**config.mk**
```make
export PLATFORM = ihp-sg13g2
export DESIGN_NAME = fu_issue_ctrl
export DESIGN_NICKNAME = d
export VERILOG_FILES = /design/src/rtl/fu_issue_ctrl.sv
export SDC_FILE = /design/constraint.sdc
export NUM_CORES = 1
export LEC_CHECK = 0
export BUFFER_PORTS_ARGS = -buffer_cell sg13g2_buf_4
export CORE_AREA = 22 22 85 88
export CTS_CLUSTER_DIAMETER = 50
export DETAILED_ROUTE_END_ITERATION = 16
export DIE_AREA = 0 0 107 110
export GPL_TIMING_DRIVEN = 0
export SLEW_MARGIN = 20
export SYNTH_ARGS = -nofsm -noshare
export SYNTH_HDL_FRONTEND = slang
export SYNTH_SLANG_ARGS = --single-unit
```
**constraint.sdc**
```tcl
create_clock -name clock -period 1.12 [get_ports clock]
set_clock_uncertainty 0.05 [all_clocks]
set_input_delay 0.056 -clock clock [delete_from_list [all_inputs] [get_ports clock]]
set_output_delay 0.056 -clock clock [all_outputs]
set_load 0.01 [all_outputs]
```
**src/rtl/fu_issue_ctrl.sv**
```systemverilog
// Issue-stall and CDB writeback scheduler between the reservation station and the FUs.
// Load FSM: IDLE=no load | WAIT=awaiting mem_done | HOLD=result ready, needs a CDB slot | DRAIN=squashed load awaiting mem_done
module fu_issue_ctrl #(
  parameter int SS_SIZE      = 2,
  parameter int NUM_FU_TOTAL = 5,
  parameter int FU_ALU0_IDX  = 0,
  parameter int FU_ALU1_IDX  = 1,
  parameter int FU_LD_IDX    = 2,
  parameter int FU_MULT_IDX  = 3,
  parameter int FU_BR_IDX    = 4,
  parameter int MULT_LAT     = 4
) (
  input  logic                    clock,
  input  logic                    reset,
  input  logic [NUM_FU_TOTAL-1:0] issue_valid,
  input  logic                    mem_done,
  input  logic                    branch_not_taken,
  output logic [NUM_FU_TOTAL-1:0] issue_stall,
  output logic [NUM_FU_TOTAL-1:0] cdb_fu_valid,
  output logic [1:0]              ld_state
);

  typedef enum logic [1:0] {
    LD_IDLE  = 2'd0,
    LD_WAIT  = 2'd1,
    LD_HOLD  = 2'd2,
    LD_DRAIN = 2'd3
  } ld_state_e;

  localparam logic [NUM_FU_TOTAL-1:0] ONE_BIT   = NUM_FU_TOTAL'(1);
  localparam logic [NUM_FU_TOTAL-1:0] ALU0_BIT  = ONE_BIT << FU_ALU0_IDX;
  localparam logic [NUM_FU_TOTAL-1:0] ALU1_BIT  = ONE_BIT << FU_ALU1_IDX;
  localparam logic [NUM_FU_TOTAL-1:0] LD_BIT    = ONE_BIT << FU_LD_IDX;
  localparam logic [NUM_FU_TOTAL-1:0] MULT_BIT  = ONE_BIT << FU_MULT_IDX;
  localparam logic [NUM_FU_TOTAL-1:0] BR_BIT    = ONE_BIT << FU_BR_IDX;
  localparam logic [NUM_FU_TOTAL-1:0] LAT1_MASK = ALU0_BIT | ALU1_BIT | BR_BIT;

  logic [NUM_FU_TOTAL-1:0] comp_mask [0:MULT_LAT];
  logic [NUM_FU_TOTAL-1:0] comp_next [0:MULT_LAT];
  logic [NUM_FU_TOTAL-1:0] accepted;
  logic [1:0]              rr_ptr;
  ld_state_e               ld_q;
  logic [2:0]              lat1_stall;
  logic                    ld_wb;
  int                      free_slots;

  function automatic int popcnt(input logic [NUM_FU_TOTAL-1:0] v);
    int cnt;
    cnt = 0;
    for (int i = 0; i < NUM_FU_TOTAL; i++) cnt += int'(v[i]);
    return cnt;
  endfunction

  // Stalls look only at registered state so the RS never sees a loop through issue_valid.
  always_comb begin
    free_slots = SS_SIZE - popcnt(comp_mask[1]) - ((ld_q == LD_HOLD) ? 1 : 0);
    if (free_slots < 0) free_slots = 0;
    lat1_stall = '0;
    for (int g = 0; g < 3; g++) begin
      if (((g + 3 - int'(rr_ptr)) % 3) >= free_slots) lat1_stall[g] = 1'b1;
    end
    issue_stall              = '0;
    issue_stall[FU_ALU0_IDX] = lat1_stall[0];
    issue_stall[FU_ALU1_IDX] = lat1_stall[1];
    issue_stall[FU_BR_IDX]   = lat1_stall[2];
    issue_stall[FU_MULT_IDX] = (popcnt(comp_mask[MULT_LAT]) >= SS_SIZE);
    issue_stall[FU_LD_IDX]   = (ld_q != LD_IDLE);
  end

  always_comb begin
    ld_wb        = (ld_q == LD_HOLD) && (popcnt(comp_mask[0]) < SS_SIZE);
    cdb_fu_valid = comp_mask[0] | (ld_wb ? LD_BIT : '0);
  end

  assign accepted = issue_valid & ~issue_stall;
  assign ld_state = ld_q;

  always_comb begin
    for (int k = 0; k < MULT_LAT; k++) comp_next[k] = comp_mask[k+1];
    comp_next[MULT_LAT]   = '0;
    comp_next[0]          = comp_next[0] | (accepted & LAT1_MASK);
    comp_next[MULT_LAT-1] = comp_next[MULT_LAT-1] | (accepted & MULT_BIT);
  end

  always_ff @(posedge clock) begin
    if (reset) begin
      for (int k = 0; k <= MULT_LAT; k++) comp_mask[k] <= '0;
      rr_ptr <= 2'd0;
      ld_q   <= LD_IDLE;
    end else if (branch_not_taken) begin
      // Squash drops every reservation; rr_ptr keeps its position.
      for (int k = 0; k <= MULT_LAT; k++) comp_mask[k] <= '0;
      case (ld_q)
        LD_WAIT: ld_q <= LD_DRAIN;
        LD_HOLD: ld_q <= LD_IDLE;
        default: ld_q <= ld_q;
      endcase
    end else begin
      for (int k = 0; k <= MULT_LAT; k++) comp_mask[k] <= comp_next[k];
      if (|lat1_stall) rr_ptr <= (rr_ptr == 2'd2) ? 2'd0 : rr_ptr + 2'd1;
      case (ld_q)
        LD_IDLE:  if (accepted[FU_LD_IDX]) ld_q <= LD_WAIT;
        LD_WAIT:  if (mem_done)            ld_q <= LD_HOLD;
        LD_HOLD:  if (ld_wb)               ld_q <= LD_IDLE;
        LD_DRAIN: if (mem_done)            ld_q <= LD_IDLE;
        default:                           ld_q <= LD_IDLE;
      endcase
    end
  end

endmodule

```
### After elaboration in Yosys (flattened, before gate mapping)

Memory sizes are Yosys's and may differ from the RTL's.
Index checks and enable logic that the tools add are counted.

* register bits: 4
* bits in writable memories: 25
* input port bits: 9
* output and inout bits: 12
* memories: 1

Memory list
* comp_mask: words 5, bits a word 5, rd ports 5, clocked after memory_dff 0, wr ports 5, line 38 `logic [NUM_FU_TOTAL-1:0] comp_mask [0:MULT_LAT];`

* $add $sub $neg: 18
* div/mod/pow operators: 3
* $lt $le $gt $ge: 6
* eq/ne operators: 9
* muxes and demuxes: 32
* bitwise gates (word level): 16
* reduce and logical (&&, ||, !) cells: 6

Operators by type and width (number)
* >= comparator 32 bit: 3
* modulo 32 x 3 -> 32 bit, second input constant: 3
* 2-to-1 mux 5 bit: 10
* 2-to-1 mux 32 bit: 1
* adder 4 x 1 -> 5 bit: 3
* adder 3 x 1 -> 4 bit: 3
* 2-to-1 mux 1 bit: 12
* 2-to-1 mux 2 bit: 6
* inequality test 3 bit, second input constant: 4
* bitwise OR 1 bit: 10
* adder 2 x 1 -> 3 bit: 3
* one-hot mux 2 bit (4 select lines): 1
* subtractor 3 x 2 -> 4 bit, first input constant: 2
* < comparator 7 x 1 -> 1 bit, second input constant: 1
* subtractor 6 x 2 -> 7 bit: 1
* adder 1 x 1 -> 2 bit: 3
* == test 2 bit, second input constant: 3
* subtractor 2 x 5 -> 6 bit, first input constant: 1
* bitwise AND 5 bit: 1
* >= comparator 5 x 2 -> 1 bit, second input constant: 1
* < comparator 5 x 2 -> 1 bit, second input constant: 1
* inverter 5 bit: 1
* bitwise OR 5 x 3 -> 5 bit: 1
* bitwise OR 5 x 4 -> 5 bit: 1
* 14 further kinds: 14

### Depth between registers and ports, before layout

Gate-level depths: netlist (run 1).
An unclocked memory read counts as a cell.

* depth in word-level cells: 16
* depth in mapped cells: 4
* depth with buffers taken out: 4

### Worst setup path before layout (run 1)

Ideal clock, no wire load.

* kind: register to register
* from: register ld_q[0], in the netlist ld_state[0]
* to: memory comp_mask[0][0]
* library setup time: 0.121 ns
* arrival time: 0.669 ns
* data required time: 0.949 ns
* setup slack: 0.280 ns
* stages on the path, launching flop included: 5
* path buffers: 0
* clock period less this slack: 0.840 ns
* path through: dfrbpq_1 -> nand2b_2 -> nor2b_2 -> nand2b_1 -> and4_1

RTL lines
* start, declared: line 42 `ld_state_e ld_q;`
* start signal, assigned: line 96 `default: ld_q <= ld_q;`
* end, declared: line 38

### Final worst setup path (run 1)

* from: register ld_q[0], in the netlist ld_state[0]
* to: output port issue_stall[0]

* word-level cells in the longest chain between the ends: 7

RTL lines
* == test 2 bit (*): line 56 `free_slots = SS_SIZE - popcnt(comp_mask[1]) - ((ld_q == LD_HOLD) ? 1 : 0);`
* 2-to-1 mux 1 bit (*): line 56
* subtractor 6 x 2 -> 7 bit (*): line 56
* < comparator 7 x 1 -> 1 bit: line 57 `if (free_slots < 0) free_slots = 0;`
* 2-to-1 mux 32 bit (*): line 57
* >= comparator 32 bit (*): line 60 `if (((g + 3 - int'(rr_ptr)) % 3) >= free_slots) lat1_stall[g] = 1'b1;`
* 2-to-1 mux 1 bit (*): line 60
* end, declared: line 18 `output logic [NUM_FU_TOTAL-1:0] issue_stall,`

Mark *: on every way between the ends. The rest lies on a longest branch, timed or not.

==> summary.md, run 1 <==
| Metric | Value |
|---|---|
| Net Sw Power | 133 uW |
| Buffers on Ports | 19 |
| Clock Tree Root | buf_2 |
| Initial Util | 26.4% |
| Run status | completed |
| DRC viols | 0 |
| Post-Route WL | 1950 microns |
| Min-Delay Path Class | in -> reg |
| Crit path buf inv count | 1 |
| Final-layout fill cell count | 272 |
| Metal4 WL post-DR | 10 microns |
| Highest metal used | Metal4 |
| Main flop type after synthesis | dfrbpq_1 |
| Hold Vio Cnt, Final | 0 |
| Yosys warning total | 1 |
| Total grt overflow | 0 |
| Metal2 wire length | 1050 microns |
| Setup_tns | 0 ps |
| Clk network pwr share | 17.1% |
| Routed length per instance | 17.4 microns |
| Clock slew at reported path FFs | 60 ps |
| Setup crit end kind | primary output |
| Final Max Tran Viols | 0 |
| Dpl hpwl | 1600 microns |
| Synth top area share | 50.5% |
| P_leak | 164 nW |
| Fmax | 0.990 GHz |
| Hold buffer count at CTS | 5 |
| Share of cells above drive strength 1 | 22.3% |
| Max-fanout violation count | 0 |
| Post-CTS Setup Bufs | 0 |
| Via density per instance | 4.72 |
| Top cells by count, synth | 11 x dfrbpq_1, 11 x nor2_1, 7 x a21oi_1 |
| CP Cell Sequence | nand2b_2, nor2b_2, nand2b_1, nand2_1, buf_4 |
| Largest net degree at the start of global routing | 9 |
| Post-CTS Resized | 0 |
| Total GRT Usage | 2.43% |
| Detailed Route Iter0 Violations | 31 |
| Layout area overhead | 44.0% |
| CTS Buffer Depth | 2 |
| Wire length of the first global-routing pass | 3120 microns |
| I/O pin count | 21 |
| CTS tree | built |
| Critical Path AT | 900 ps |
| Yosys top cell by area | dfrbpq_1 |
| Tap cells | 0 |
| Crit path max-delay family | simple AND/OR/NAND/NOR gates |
| Post-route ant nets | 0 |
| Fin crit share | 90.2% |
| Cell area after layout | 1540 sq um |
| Via count | 529 |
| CTS Buf Count | 3 |
| Maxcap violations | 0 |
| Measured slew at the worst slew-check pin | 247 ps |
| Net Sw Frac | 16.7% |
| H-Tree Depth | 1 |
| Peak VDD IR | 0.00325 V |
| Worst path max stage delay | 260 ps |
| Mapped Avg Cell Area | 14.6 sq um |
| Core ar. | 4040 sq um |
| Type of origin of the critical path | flop |
| Vias in the first global route | 528 |
| Worst skew pair latency | 160 ps |
| Sequential share of the synthesized area | 50.5% |
| Rows | 17 |
| Clock sinks | 11 |
| Initial DRT Pass Iterations | 2 |
| Die Wd | 107 microns |
| Post-Syn Instances | 73 |
| Period minus WS final | 1010 ps |
| Nets | 122 |
| Power share of the combinational group | 13.3% |
| Initial antenna violation count | 0 |
| DIE HEIGHT | 110 microns |
| Metal3 wire len | 894 microns |
| Worst Setup Path Type | reg -> out |
| Setup-failing EPs final | 0 |
| Mapped cell area | 1070 sq um |
| Required @ worst endpoint | 1010 ps |
| Slew Limit Headroom | 90.2% |
| Synth top area cells | dfrbpq_1 51%, nor2_1 7.5%, a21oi_1 6.0%, buf_1 4.1%, and2_1 3.4% |
| Netlist cell types | 22 |
| Sequential power share | 69.5% |
| GP Congestion | 0.472 |
| Crit-path max FO | 7 |
| Ant. Diodes | 0 |
| Power Density | 517 nW/um^2 |
| Unrepaired setup endpoints after global routing | false |
| FF+latch count, synth | 11 |
| Placed Area | 1420 sq um |
| Die ar. | 11800 sq um |
| Internal power | 662 uW |
| Slowest stage cell on the critical path | dfrbpq_1 |
-- path summary, 6_finish.rpt --
kind                                from                          to  slack (ps)  cells past startpoint
max             ld_state[0]$_SDFFE_PP0P_              issue_stall[0]         110                      5
min                       issue_valid[2]    ld_state[0]$_SDFFE_PP0P_          50                      5
max reg2reg     ld_state[0]$_SDFFE_PP0P_  comp_mask[0][0]$_SDFF_PN0_         210                      4
min reg2reg  comp_mask[0][13]$_SDFF_PN0_  comp_mask[0][8]$_SDFF_PN0_         220                      1
-- cell usage in the layout, fill, tap and decap left out, drive strengths merged --
master       synthesis  final
a21o                 1      1
a21oi                7      7
a22oi                1      1
and2                 4      4
and4                 1      1
buf                  6     29
dfrbpq              11     11
dlygate4sd3          0      5
inv                  5      6
nand2                5      5
nand2b               4      4
nand3                1      1
nand3b               1      1
nand4                1      1
nor2                11     11
nor2b                4      4
nor3                 3      3
o21ai                4      4
or2                  1      1
tiehi                1     11
tielo                1      1
-- stage by stage --
stage | power, mW | cells | hold WS, ps | util (%) | setup slack, ps
after floorplan | 0.605 | 83 | 58.7 | - | 280
after global placement | 0.656 | 102 | 154 | 35.0 | 231
after detailed placement | 0.658 | 103 | 157 | 35.2 | 226
after CTS | 0.805 | 112 | 47.0 | 38.0 | 96.2
after global routing | 0.829 | 112 | 57.8 | 38.0 | 21.7
final | 0.795 | 112 | 54.9 | 38.0 | 110
-- cell type report --
| cell class | count | area (sq um) | area share, % |
|---|---|---|---|
| tie | 12 | 87.1 | 5.67 |
| buffer | 6 | 43.5 | 2.83 |
| clock buffer | 3 | 27.2 | 1.77 |
| clock inverter | 1 | 5.44 | 0.354 |
| sequential | 11 | 539 | 35.1 |
| inverter | 5 | 27.2 | 1.77 |
| timing repair buffer | 25 | 365 | 23.7 |
| multi-input combinational | 49 | 443 | 28.8 |
-- power by group through the flow --
stage	logic [mW]	registers (mW)	clock network, mW
2_1_floorplan	0.0444	0.561	0
3_3_place_gp	0.0936	0.562	0
3_5_place_dp	0.0953	0.563	0
4_1_cts	0.107	0.552	0.147
5_1_grt	0.117	0.552	0.159
6_report	0.106	0.553	0.136
-- kinds of logic after synthesis --
kind of cell,Yosys count,synth area share (%)
other,2,1.36
buffers and inverters,11,6.63
flip-flops,11,50.5
AO/OA/AOI/OAI,13,11.6
AND/OR/NAND/NOR,36,29.9
-- worst reg2reg max path: stages (launching register included) --
cell      delay (ps)
dfrbpq_1         260
nand2b_2         130
nor2b_2          110
nand2b_1          90
and4_1           160
-- per-layer routing --
layer,vias to the layer above,track usage (%)
Metal1,306,-
Metal2,219,6.13
Metal3,4,3.82
Metal4,0,0
Metal5,-,0
-- state kept, by name, summed over array words and instances (netlist names) --
| register | count |
|---|---|
| comp_mask | 7 |
| rr_ptr | 2 |
| ld_state | 2 |
Power figures use the tool's default switching activity.
==> inputs of run 2 (changes only) <==
==> constraint.sdc (replaced) <==
create_clock -name clock -period 0.93 [get_ports clock]
set_clock_uncertainty 0.05 [all_clocks]
set_input_delay 0.0465 -clock clock [delete_from_list [all_inputs] [get_ports clock]]
set_output_delay 0.0465 -clock clock [all_outputs]
set_load 0.01 [all_outputs]
==> summary.md, run 2 (synthesis gave the netlist of run 1 again) <==
| Metric | Value |
|---|---|
| Crit path buf inv count | 1 |
| Worst r2r path cells | 5 |
| WHS Path Cells | 5 |
| Post-route ant nets | 0 |
| Post-Route WL | 2030 microns |
| Metal3 wire len | 907 microns |
| Max reg flops | 7 |
| Die ar. | 11800 sq um |
| DP Worst Slack | 39.3 ps |
| Unrepaired setup endpoints after global routing | true |
| Worst skew pair latency | 160 ps |
| Ant. Diodes | 0 |
| Routed length per instance | 17.5 microns |
| Clock slew at reported path FFs | 60 ps |
| Setup-failing EPs final | 0 |
| Commonest non-fill, non-tap cell in the layout | buf_4 |
| Detailed Route Iter0 Violations | 12 |
| Run status | completed |
| Post-route setup slack | 16.0 ps |
| Initial antenna violation count | 0 |
| CTS tree | built |
| P_leak | 162 nW |
| Period minus WS final | 914 ps |
| Vias in the first global route | 533 |
| Footprint of the multi-input gates | 446 sq um |
| Buffers on Ports | 19 |
| Wire length of the first global-routing pass | 3150 microns |
| Max-fanout violation count | 0 |
| Die Wd | 107 microns |
| Largest reg by FF count | comp_mask |
| Total GRT Usage | 2.47% |
| CTS Buf Count | 3 |
| Nets | 126 |
| Cell area after layout | 1580 sq um |
| DIE HEIGHT | 110 microns |
| Dpl hpwl | 1600 microns |
| H-Tree Depth | 1 |
| Critical Path AT | 820 ps |
| Fmax | 1.09 GHz |
| Via density per instance | 4.68 |
| Required @ worst endpoint | 830 ps |
| Setup_tns | 0 ps |
| Rows | 17 |
| CP Depth | 5 |
| Final Max Tran Viols | 0 |
| Clock sinks | 11 |
| Fin crit share | 98.3% |
| Largest net degree at the start of global routing | 9 |
| Slew Limit Headroom | 90.1% |
| Metal4 WL post-DR | 13 microns |
| I/O pin count | 21 |
| Measured slew at the worst slew-check pin | 248 ps |
| Initial DRT Pass Iterations | 3 |
| Type of origin of the critical path | flop |
| Worst Setup Path Type | reg -> out |
| Share of cells above drive strength 1 | 27.6% |
| CP Cell Sequence | nand2b_2, nor2b_2, nand2b_1, nand2_1, buf_4 |
| Placed Area | 1420 sq um |
| Tap cells | 0 |
| Crit path max-delay family | simple AND/OR/NAND/NOR gates |
| Register Area | 550 sq um |
| Core ar. | 4040 sq um |
| Final Util | 39.1% |
| Slowest stage cell on the critical path | dfrbpq_2 |
| Total grt overflow | 0 |
| Via count | 543 |
| Peak VDD IR | 0.00385 V |
| Layout area overhead | 48.1% |
| Commonest cells after routing, fill and taps aside | 19 x buf_4, 11 x buf_1, 11 x tiehi |
| DRC viols | 0 |
| Crit-path max FO | 3 |
| Min-Delay Path Class | in -> reg |
| Final-layout fill cell count | 269 |
| Setup crit end kind | primary output |
| Power Density | 610 nW/um^2 |
| Metal2 wire length | 1110 microns |
| Maxcap violations | 0 |
| GP Congestion | 0.472 |
| Clock Tree Root | buf_2 |
| CTS Buffer Depth | 2 |
| Hold Vio Cnt, Final | 0 |
| Worst path max stage delay | 200 ps |
| Initial Util | 26.4% |
## run 2: changes by cell type in the layout (fill, tap and decap cells not counted), sizes merged
cell  before  now
buf       29   33
## run 2: through the flow
stage	std cells	power (mW)	hold slack, ps
6_report	116	0.964	45.5
2_1_floorplan	83	0.729	49.2
4_1_cts	113	0.973	37.3
3_5_place_dp	103	0.792	147
3_3_place_gp	102	0.790	144
5_1_grt	116	1.00	48.1
## run 2: area by class of cell
cell class	count	area share [%]
Tie cell	12	5.51
Clock buffer	3	1.72
Sequential cell	11	34.8
Inverter	5	1.72
Clock inverter	1	0.344
Multi-Input combinational cell	49	28.2
Timing Repair Buffer	29	24.9
Buffer	6	2.76
## run 2: where the power goes
part | switching (mW) | total (mW) | internal [mW]
combinational | 0.0553 | 0.133 | 0.0772
sequential | 0.00924 | 0.667 | 0.657
clock | 0.0965 | 0.164 | 0.0677
total | 0.161 | 0.964 | 0.802
## run 2: tightest hold or removal path: cells and delay by family
kind	cells	cell delay, ps
buf+inv	2	90
simple gates	2	60
compound gates	1	40
## run 2: path summary, 6_finish.rpt
kind | from | endpoint | slack (ps)
max reg2reg | ld_state[0]$_SDFFE_PP0P_ | ld_state[0]$_SDFFE_PP0P_ | 110
min reg2reg | comp_mask[0][13]$_SDFF_PN0_ | comp_mask[0][8]$_SDFF_PN0_ | 220
min | issue_valid[2] | ld_state[0]$_SDFFE_PP0P_ | 50
max | ld_state[0]$_SDFFE_PP0P_ | issue_stall[0] | 20
## run 2: timing repair
item	4_1_cts	5_1_grt
hold buffers	5	0
endpoints found under the hold margin	8	0
gates resized for setup	4	3
setup buffers	1	3
pin swaps	0	1
setup endpoints to repair	4	4
## run 2: layer usage
layer   share of wire (%)  vias up  track usage [%]
Metal3                 45        4             3.89
Metal4               0.64        0                0
Metal1                  -      315                -
Metal5                  0        -                0
Metal2                 55      224             6.25
